File: src/rtl/dut_ctrl_pkg.sv
// rtl/dut_ctrl_pkg.sv - shared encodings for the DUT run-control clock gate
package dut_ctrl_pkg;

   typedef enum logic [1:0] {
      CMD_RUN   = 2'd0,
      CMD_STEP  = 2'd1,
      CMD_HALT  = 2'd2,
      CMD_CLEAR = 2'd3
   } cmd_op_e;

   typedef enum logic [1:0] {
      ST_HALT = 2'd0,
      ST_RUN  = 2'd1,
      ST_STEP = 2'd2
   } state_e;

   // RUN and STEP both let DUT clocks through unless a break is pending
   function automatic logic is_active(input state_e s);
      return (s == ST_RUN) || (s == ST_STEP);
   endfunction

endpackage

File: src/rtl/dut_clk_buf.sv
// rtl/dut_clk_buf.sv - one glitch-free clock gate per DUT channel (BUFGCE behaviour)
module dut_clk_buf #(
   parameter int NUM_CLK = 2
) (
   input  logic               sys_clk,
   input  logic [NUM_CLK-1:0] clk_en,
   output logic [NUM_CLK-1:0] dut_clk
);

   for (genvar i = 0; i < NUM_CLK; i++) begin : g_buf
      logic ce_l;

      // enable is captured while the source clock is low so a high phase is never cut short
      always_latch begin
         if (!sys_clk) ce_l = clk_en[i];
      end

      assign dut_clk[i] = sys_clk & ce_l;
   end

endmodule

File: src/rtl/dut_clk_gate_ctrl.sv
// rtl/dut_clk_gate_ctrl.sv - run/step/halt clock gate with break sources and gated-cycle counter
module dut_clk_gate_ctrl
   import dut_ctrl_pkg::*;
#(
   parameter int NUM_CLK = 2,
   parameter int N_BRK   = 4,
   parameter int STEP_W  = 16,
   parameter int CNT_W   = 48
) (
   input  logic               sys_clk,
   input  logic               sys_rst_n,
   input  logic               cmd_valid,
   output logic               cmd_ready,
   input  logic [1:0]         cmd_op,
   input  logic [STEP_W-1:0]  cmd_arg,
   input  logic [NUM_CLK-1:0] ch_en,
   input  logic [N_BRK-1:0]   brk_i,
   input  logic [N_BRK-1:0]   brk_mask,
   output logic               running,
   output logic               halted,
   output logic [N_BRK-1:0]   brk_cause,
   output logic [CNT_W-1:0]   gated_cycles,
   output logic [NUM_CLK-1:0] clk_en,
   output logic [NUM_CLK-1:0] dut_clk
);

   state_e              state;
   logic [STEP_W-1:0]   step_cnt;
   logic [STEP_W-1:0]   step_load;
   logic [N_BRK-1:0]    brk_hits;
   logic                brk_hit;
   logic                busy;
   logic                gate_open;
   logic                cmd_acc;
   logic                clr;
   cmd_op_e             op;

   assign op        = cmd_op_e'(cmd_op);
   assign brk_hits  = brk_i & brk_mask;
   assign brk_hit   = |brk_hits;
   assign busy      = is_active(state);
   // break and reset act combinationally so the gate shuts in the cycle they appear
   assign gate_open = busy & ~brk_hit & sys_rst_n;
   assign clk_en    = ch_en & {NUM_CLK{gate_open}};
   assign cmd_acc   = cmd_valid & cmd_ready;
   assign clr       = cmd_acc & (op == CMD_CLEAR);
   assign step_load = (cmd_arg == '0) ? STEP_W'(1) : cmd_arg;
   assign running   = busy;
   assign halted    = (state == ST_HALT);

   always_ff @(posedge sys_clk or negedge sys_rst_n) begin
      if (!sys_rst_n) begin
         state    <= ST_HALT;
         step_cnt <= '0;
      end else begin
         case (state)
            ST_HALT: begin
               if (cmd_acc) begin
                  case (op)
                     CMD_RUN:  state <= ST_RUN;
                     CMD_STEP: begin
                        state    <= ST_STEP;
                        step_cnt <= step_load;
                     end
                     default:  state <= ST_HALT;
                  endcase
               end
            end
            ST_RUN: begin
               if (brk_hit) begin
                  state <= ST_HALT;
               end else if (cmd_acc && op == CMD_HALT) begin
                  state <= ST_HALT;
               end else if (cmd_acc && op == CMD_STEP) begin
                  state    <= ST_STEP;
                  step_cnt <= step_load;
               end
            end
            ST_STEP: begin
               // a break leaves step_cnt untouched so the remaining budget stays visible
               if (brk_hit) begin
                  state <= ST_HALT;
               end else if (cmd_acc && op == CMD_HALT) begin
                  state <= ST_HALT;
               end else if (cmd_acc && op == CMD_RUN) begin
                  state <= ST_RUN;
               end else if (cmd_acc && op == CMD_STEP) begin
                  step_cnt <= step_load;
               end else if (gate_open) begin
                  step_cnt <= step_cnt - STEP_W'(1);
                  if (step_cnt < STEP_W'(2)) state <= ST_HALT;
               end
            end
            default: state <= ST_HALT;
         endcase
      end
   end

   always_ff @(posedge sys_clk or negedge sys_rst_n) begin
      if (!sys_rst_n) begin
         cmd_ready    <= 1'b0;
         brk_cause    <= '0;
         gated_cycles <= '0;
      end else begin
         cmd_ready <= 1'b1;
         if (clr) begin
            gated_cycles <= '0;
         end else if (gate_open) begin
            gated_cycles <= gated_cycles + CNT_W'(1);
         end
         // a break landing with CLEAR replaces the old cause rather than merging into it
         if (busy && brk_hit) begin
            brk_cause <= (clr ? '0 : brk_cause) | brk_hits;
         end else if (clr) begin
            brk_cause <= '0;
         end
      end
   end

   dut_clk_buf #(
      .NUM_CLK (NUM_CLK)
   ) u_clk_buf (
      .sys_clk (sys_clk),
      .clk_en  (clk_en),
      .dut_clk (dut_clk)
   );

endmodule

File: config.mk
export PLATFORM = ihp-sg13g2
export DESIGN_NAME = dut_clk_gate_ctrl
export DESIGN_NICKNAME = d
export VERILOG_FILES = /design/src/rtl/dut_ctrl_pkg.sv /design/src/rtl/dut_clk_buf.sv /design/src/rtl/dut_clk_gate_ctrl.sv
export SDC_FILE = /design/constraint.sdc
export NUM_CORES = 1
export LEC_CHECK = 0
export ABC_AREA = 0
export BUFFER_PORTS_ARGS = -buffer_cell sg13g2_buf_2
export CAP_MARGIN = 20
export CORE_MARGIN = 20
export CORE_UTILIZATION = 25
export DETAILED_ROUTE_END_ITERATION = 6
export GPL_TIMING_DRIVEN = 0
export RECOVER_POWER = 50
export SYNTH_ARGS = -nofsm -noshare
export SYNTH_HDL_FRONTEND = slang
export SYNTH_SLANG_ARGS = --single-unit
export TNS_END_PERCENT = 100
File: constraint.sdc
create_clock -name sys_clk -period 1.6 [get_ports sys_clk]
set_input_delay 0.08 -clock sys_clk [delete_from_list [all_inputs] [get_ports sys_clk]]
set_output_delay 0.08 -clock sys_clk [all_outputs]
set_load 0.05 [all_outputs]
## Word-level counts from Yosys, hierarchy flattened

Cells that the tools add are included.

| word-level totals | value |
|---|---|
| bits in latches | 2 |
| word-level logic and storage cells | 81 |
| register bits | 71 |
| output and inout bits | 59 |

| operators by class | value |
|---|---|
| eq/ne operators | 18 |
| bitwise operators | 10 |
| reductions and logical operators | 13 |
| add/subtract/negate cells | 2 |
| mux-type cells | 30 |
| $lt $le $gt $ge | 1 |

Operators by type and width:

| operator | number |
|---|---|
| 2-to-1 mux 16 bit | 11 |
| 2-to-1 mux 48 bit | 2 |
| adder 48 x 1 -> 48 bit, second input constant | 1 |
| one-hot mux 16 bit (3 select lines) | 1 |
| 2-to-1 mux 2 bit | 10 |
| zero test 16 bit | 1 |
| < comparator 16 x 2 -> 1 bit, second input constant | 1 |
| subtractor 16 x 1 -> 16 bit, second input constant | 1 |
| != test 2 bit, second input constant | 5 |
| AND reduction 10 bit | 1 |
| 2-to-1 mux 4 bit | 2 |
| AND 1 bit | 6 |
| equality test 2 bit, second input constant | 3 |
| != test 2 x 1 -> 1 bit, second input constant | 3 |
| one-hot mux 2 bit (3 select lines) | 1 |
| != test 5 x 2 -> 1 bit, second input constant | 1 |
| != test 5 x 3 -> 1 bit, second input constant | 1 |
| != test 5 x 4 -> 1 bit, second input constant | 1 |
| AND reduction 5 bit | 1 |
| AND 4 bit | 1 |
| equality test 2 x 1 -> 1 bit, second input constant | 2 |
| logical AND 1 bit | 4 |
| zero test 2 bit | 2 |
| != test 4 x 2 -> 1 bit, second input constant | 1 |
| 10 further kinds | 11 |

## Logic depth before layout (Yosys ltp)

Gate-level depths: netlist (run 1).

| logic depth | value |
|---|---|
| depth in word-level cells | 11 |
| depth in mapped cells | 9 |

## By module

Synthesis (run 1) repeated with hierarchy kept, for this count alone.

| unflattened totals | value |
|---|---|
| cell total of the unflattened synthesis | 492 |
| area, all modules | 7683.4 um^2 |

By module, submodules not included:

| module | instances | seq. area each (um^2) | area an instance (um^2) | cells an instance |
|---|---|---|---|---|
| dut_clk_gate_ctrl | 1 | 3478.2 | 7599.9 | 487 |
| dut_clk_buf | 1 | 0.0 | 83.5 | 5 |

==> summary.md, run 1 <==
| Metric | Value |
|---|---|
| Status | `finished with violations` |
| Failing checks | `max-fanout violations, negative setup slack` |
| Post-route cell area | `just over 10000 um2` |
| Global-route wire length before repair | `approximately 30000 um` |
| Routed WL per cell | `around 29 um` |
| Detailed Place HPWL | `14870 um` |
| CP startpoint kind | `latch` |
| DR vias/cell | `between 6 and 7` |
| Most instantiated library cell after synthesis | `dfrbpq_1` |
| CTS tree | `built` |
| Cell Area, Placed | `8914 um2` |
| CTS clk-pin slew, worst paths | `0.03 ns` |
| Hold depth | `4` |
| Register bit total from synthesis | `73` |
| Post-Route WL | `roughly 20000 um` |
| Vias in the first global route | `4204` |
| Post-synth cell types | `34` |
| Initial antenna violation count | `0` |
| Total number of vias | `between 4000 and 5000` |
| Arrival @ worst endpoint | `1.57 ns` |
| Slew Viols, Final | `0` |
| CP Class | `latch -> out` |
| Mapped Area | `between 7000 and 8000 um2` |
| Total grt overflow | `0` |
| Switching share of total power | `19.69%` |
| Die Ht | `~220 um` |
| Synth warn | `1` |
| Unrepaired setup endpoints after global routing | `true` |
| Rel. slew slack | `between 80 and 90%` |
| Die Width | `about 220 um` |
| Tot Pwr | `0.005765 W` |
| GRT Util Overall | `5.608%` |
| Die area | `46990 um2` |
| Area share of the largest cell type after synthesis | `44.52%` |
| Final worst slack | `-0.04774 ns` |
| LEAKAGE | `about 1300 nW` |
| Initial Util | `25.51%` |
| Power Dens Cells | `563.9 nW/um2` |
| Antenna fix cells | `0` |
| Share of cells above drive strength 1 | `18.42%` |
| Ports | `90` |
| Num rows | `between 40 and 50` |
| Max Cap Violations | `0` |
| Worst slew pin tran | `0.2808 ns` |
| Sequential share of power | `just under 50%` |
| Final TNS setup | `-0.08822 ns` |
| Pins over their fanout limit | `1` |
| Combinational power share | `8.9%` |
| Most used DFF post-synth | `dfrbpq_1` |
| CP max-delay cell | `dllrq_1` |
| Sw Pwr | `0.001135 W` |
| Worst vdd ir | `0.006002 V` |
| DRC viols | `0` |
| Worst r2r path cells | `6` |
| Synth Instances | `500` |
| Worst-path fanout max | `1` |
| Post-synthesis area per instance | `15.63 um2` |
| Core area | `30630 um2` |
| Ranking of synthesized cells by area | `dfrbpq_1 45%, o21ai_1 5.1%, nor2_1 4.6%, nand4_1 4.2%, mux2_1 3.9%` |
| Remaining antenna violation count | `0` |
| TAP cells | `0` |
| Final nets | `709` |
| DR iter-0 viols | `208` |
| Setup-failing EPs final | `4` |
| Hold Fails Final Rpt | `0` |
| Internal | `around 0.0046 W` |
| Skew final | `~0.0076 ns` |
| Setup crit end kind | `primary output` |
| Clock Power Share | `41.7%` |
| Clock Latency Late Sink | `roughly 0.36 ns` |
| Critical path cell sequence | `dllrq_1 > and2_2 > buf_8` |
| Placer congestion estimate | `roughly 0.55` |
| Largest net degree at the start of global routing | `17` |
| Area delta synth->final | `30.84%` |
| Hold crit path type | `in -> reg` |
| Most frequent cells after synthesis | `71 x dfrbpq_1, 49 x nor2_1, 44 x o21ai_1, 33 x buf_1, 32 x a21oi_1` |
| Crit-path max cell delay | `0.21 ns` |
| Total iterations of the first detailed-routing run | `4` |
| IO buf count | `87` |
| Area leader, netlist | `dfrbpq_1` |
| CP required | `1.52 ns` |
-- worst max-delay path, delay by kind of cell, from the launching register on --
family / cells / cell delay, ns
buf+inv: 1 / 0.09
simple gates: 1 / 0.11
latches: 2 / 0.21
-- what timing repair did --
item,in CTS,in global routing
setup endpoints to repair,49,49
pin swaps,4,7
hold endpoints to repair,18,1
setup buffers,12,6
gates resized for setup,19,9
hold buffers,21,1
-- metal layers --
metal / global-route usage [%] / vias to the layer above / part of all wire, % / wire length (um)
Metal1: - / 2185 / - / -
Metal2: 13.58 / 1893 / 53 / 10370
Metal3: 9.279 / 61 / 46 / 8969
Metal4: 0.02803 / 4 / 1.0 / 202
Metal5: 0 / - / 0.082 / 16
-- power by group through the flow --
stage | combinational, W | clock, W | sequential, W
floorplan | 0.000251 | 0.00000182 | 0.00291
global placement | 0.000471 | 0.00000227 | 0.00287
detailed placement | 0.000499 | 0.00000227 | 0.00287
CTS | 0.000528 | 0.00243 | 0.00285
global route | 0.000570 | 0.00252 | 0.00287
finish | 0.000514 | 0.00240 | 0.00285
-- final timing paths --
path	startpoint	endpoint	slack, ns
hold / removal	cmd_arg[14]	step_cnt[14]	0.02
setup reg to reg	state[0]	u_clk_buf.g_buf[0].ce_l	0
hold reg to reg	brk_cause[1]	brk_cause[1]	0.30
setup / recovery	u_clk_buf.g_buf[0].ce_l	dut_clk[0]	-0.05
max in group asynchronous	sys_rst_n	gated_cycles[21]	0.84
min in group asynchronous	sys_rst_n	step_cnt[2]	0.07
-- placed cells by master, fill, tap and decap left out, types with 2 or more instances in the layout --
| cell | n |
|---|---|
| a21o_1 | 12 |
| a21oi_1 | 32 |
| a221oi_1 | 2 |
| a22oi_1 | 7 |
| and2_1 | 24 |
| and2_2 | 4 |
| and3_1 | 6 |
| and4_1 | 7 |
| and4_2 | 3 |
| buf_1 | 87 |
| buf_16 | 17 |
| buf_2 | 82 |
| buf_4 | 2 |
| buf_8 | 10 |
| dfrbpq_1 | 68 |
| dfrbpq_2 | 3 |
| dllrq_1 | 2 |
| dlygate4sd3_1 | 22 |
| inv_1 | 27 |
| mux2_1 | 17 |
| nand2_1 | 24 |
| nand2b_1 | 7 |
| nand3_1 | 27 |
| nand3b_1 | 6 |
| nand4_1 | 30 |
| nor2_1 | 49 |
| nor2b_1 | 2 |
| nor3_1 | 11 |
| nor4_1 | 9 |
| o21ai_1 | 44 |
| or3_1 | 7 |
| or4_1 | 7 |
| tiehi | 3 |
| xnor2_1 | 11 |
| xor2_1 | 7 |
-- area by class of cell --
type,instances,area (um2)
tie cells,3,21.77
clock inverters,7,38.10
inverters,20,108.9
plain buffers,38,386.5
multi-input cells,361,3741
flip-flops and latches,73,3542
clock buffers,24,898.1
fillers,1999,20410
repair buffers,158,1486
-- through the flow --
step                      std cells  setup slack (ns)  util (%)  hold slack [ns]
final                           684          -0.04774     33.37          0.01966
after global routing            684           -0.1483     33.37          0.02873
after CTS                       683           -0.1917     33.55         -0.09116
after detailed placement        623           -0.4295     29.10           0.2591
after global placement          589           -0.5470     28.30           0.2533
after floorplan                 502           -0.2140         -           0.1770
-- state kept, by name (all words and copies together), names as in the netlist --
name and count:
u_clk_buf.g_buf.ce_l 2, brk_cause 4, state 2, cmd_ready 1
step_cnt 16, gated_cycles 48
-- logic make-up after synthesis --
family	Yosys count	synth area share, %
compound gates	98	12.31
xor+xnor	18	3.344
buf+inv	65	7.130
flops	71	44.52
latches	2	0.7432
mux	17	3.948
other cells	1	0.09290
simple gates	228	27.92
Power figures use the tool's default switching activity.
==> inputs of run 2 (changes only) <==
==> constraint.sdc (replaced) <==
create_clock -name sys_clk -period 2 [get_ports sys_clk]
set_input_delay 0.1 -clock sys_clk [delete_from_list [all_inputs] [get_ports sys_clk]]
set_output_delay 0.1 -clock sys_clk [all_outputs]
set_load 0.05 [all_outputs]
==> summary.md, run 2 (synthesis results as in run 1) <==
| Metric | Value |
|---|---|
| Status | `finished with violations` |
| Failing checks | `max-fanout violations` |
| Critical path cell sequence | `dlygate4sd3_1 > buf_2 > a22oi_1 > buf_1 > and4_1 > buf_8 > buf_2 > and2_1` |
| Remaining antenna violation count | `0 (unchanged)` |
| Worst-path fanout max | `8 (+7)` |
| Worst path most repeated cell | `buf_2` |
| Ports | `90 (unchanged)` |
| Worst slew pin tran | `0.4533 ns (+0.1725 ns)` |
| Filler instances | `2032 (+1.7%)` |
| Hold Fails Final Rpt | `0 (unchanged)` |
| Final nets | `700 (-1.3%)` |
| Sw Pwr | `0.0009033 W (-20%)` |
| Biggest register | `gated_cycles` |
| Largest register FFs | `48 (unchanged)` |
| Die Width | `216.8 um (unchanged)` |
| Max Cap Violations | `0 (unchanged)` |
| Initial antenna violation count | `0 (unchanged)` |
| Skew final | `0.009364 ns (+0.001765 ns)` |
| Internal | `0.003708 W (-20%)` |
| Share of cells above drive strength 1 | `18.07% (-0.35 points)` |
| Crit-path max cell delay | `0.36 ns (+0.15 ns)` |
| Final worst slack | `0.03302 ns (+0.08076 ns)` |
| Power Dens Cells | `455.8 nW/um2 (-19%)` |
| Setup-failing EPs final | `0 (-4)` |
| Rel. slew slack | `81.92% (-6.9 points)` |
| TAP cells | `0 (unchanged)` |
| CP required | `1.35 ns (-0.17 ns)` |
| Hold crit path type | `in -> reg` |
| Vias in the first global route | `4205 (+0.024%)` |
| Post-Route WL | `19290 um (-1.4%)` |
| Core area | `30630 um2 (unchanged)` |
| Placer congestion estimate | `0.5441 (-1.9%)` |
| Switching share of total power | `19.58% (-0.11 points)` |
| Largest net degree at the start of global routing | `17 (unchanged)` |
| Final TNS setup | `0 ns (+0.08822 ns)` |
| Area delta synth->final | `29.52%` |
| LEAKAGE | `1339 nW (-0.17%)` |
| Slew Viols, Final | `0 (unchanged)` |
| Place WS | `0 ns (+0.4295 ns)` |
| Antenna fix cells | `0 (unchanged)` |
| DR vias/cell | `6.052 (about the same)` |
| Unrepaired setup endpoints after global routing | `false` |
| CTS tree | `built` |
| Most common cell after layout, fill and taps aside | `buf_2` |
| CP startpoint kind | `primary input` |
| Total number of vias | `4085 (-1.4%)` |
| CP Class | `in -> latch` |
| Most frequent cells in the layout | `93 x buf_2, 71 x dfrbpq_1, 69 x buf_1` |
| Setup crit end kind | `latch` |
| Worst vdd ir | `0.004456 V (-26%)` |
| CP bufs+invs | `5 (+4)` |
| CP max-delay cell | `dlygate4sd3_1` |
| Die Ht | `216.8 um (unchanged)` |
| Delay-heaviest family, CP | `buffers and inverters` |
| Detailed Place HPWL | `14680 um (-1.3%)` |
| GRT Util Overall | `5.563% (-0.045 points)` |
| DRC viols | `0 (unchanged)` |
| Sequential share of power | `49.5% (about the same)` |
| CTS clk-pin slew, worst paths | `0.03 ns (about the same)` |
| Cell Area, Placed | `8856 um2 (-0.65%)` |
| Arrival @ worst endpoint | `1.31 ns (-0.26 ns)` |
| Die area | `46990 um2 (unchanged)` |
| Clock Power Share | `41.4% (-0.3 points)` |
| Hold WS | `0.03448 ns (+0.01482 ns)` |
| Total grt overflow | `0 (unchanged)` |
| Biggest regs | `gated_cycles x48, step_cnt x16, brk_cause x4` |
| Post-route cell area | `10120 um2 (-1.0%)` |
| Clock Latency Late Sink | `0.36 ns (about the same)` |
| Combinational power share | `9.1% (+0.2 points)` |
| Routed WL per cell | `28.57 um (about the same)` |
| Global-route wire length before repair | `29380 um (-1.4%)` |
| Num rows | `46 (unchanged)` |
| Final core occ | `33.04% (-0.34 points)` |
| DR iter-0 viols | `142 (-32%)` |
| Total iterations of the first detailed-routing run | `4 (unchanged)` |
| IO buf count | `87 (unchanged)` |
| Pins over their fanout limit | `1 (unchanged)` |
| Initial Util | `25.51% (unchanged)` |
## run 2: final timing paths
check	cells past startpoint	start	endpoint	slack [ns]
min in group asynchronous	2	sys_rst_n	gated_cycles[20]	0.07
max	8	brk_i[1]	u_clk_buf.g_buf[1].ce_l	0.03
max reg2reg	6	state[1]	u_clk_buf.g_buf[1].ce_l	0.12
max in group asynchronous	5	sys_rst_n	gated_cycles[34]	1.20
min	4	cmd_op[0]	state[0]	0.03
min reg2reg	2	brk_cause[3]	brk_cause[3]	0.30
## run 2: timing repair
item                       in CTS  in global routing
hold buffers                   22                  0
setup endpoints to repair       4                  0
hold endpoints to repair       18                  0
gates resized for setup         0                  0
setup buffers                   2                  0
## run 2: area by class of cell
type / instances / area (um2) / area share, %
Multi-Input combinational cell: 361 / 3712 / 36.69
Sequential cell: 73 / 3536 / 34.95
Timing Repair Buffer: 142 / 1384 / 13.68
Clock buffer: 24 / 869.1 / 8.589
Buffer: 45 / 448.2 / 4.429
Inverter: 20 / 108.9 / 1.076
Clock inverter: 7 / 38.10 / 0.3765
Tie cell: 3 / 21.77 / 0.2152
## run 2: power by group through the flow
stage / combinational [W] / sequential (W) / clock (W)
after floorplan: 0.000199 / 0.00233 / 0.00000132
after global placement: 0.000377 / 0.00230 / 0.00000170
after detailed placement: 0.000396 / 0.00230 / 0.00000170
after CTS: 0.000425 / 0.00228 / 0.00195
after global routing: 0.000470 / 0.00229 / 0.00201
final: 0.000421 / 0.00228 / 0.00191
## run 2: metal layers
layer	GRT usage [%]	vias up	routed length, um
Metal1	-	2167	-
Metal3	9.034	63	8680
Metal5	0	-	24
Metal4	0.2803	6	305
Metal2	13.44	1849	10280
## run 2: worst reg2reg max path: stages (launching register included)
cell	delay [ns]
dfrbpq_1	0.21
buf_16	0.09
xor2_1	0.11
and4_1	0.18
buf_8	0.09
buf_2	0.09
and2_1	0.10
## run 2: through the flow
step	std cells	total power [W]
after floorplan	502	0.002529
after global placement	589	0.002675
after detailed placement	622	0.002695
after CTS	675	0.004653
after global routing	675	0.004776
final	675	0.004613
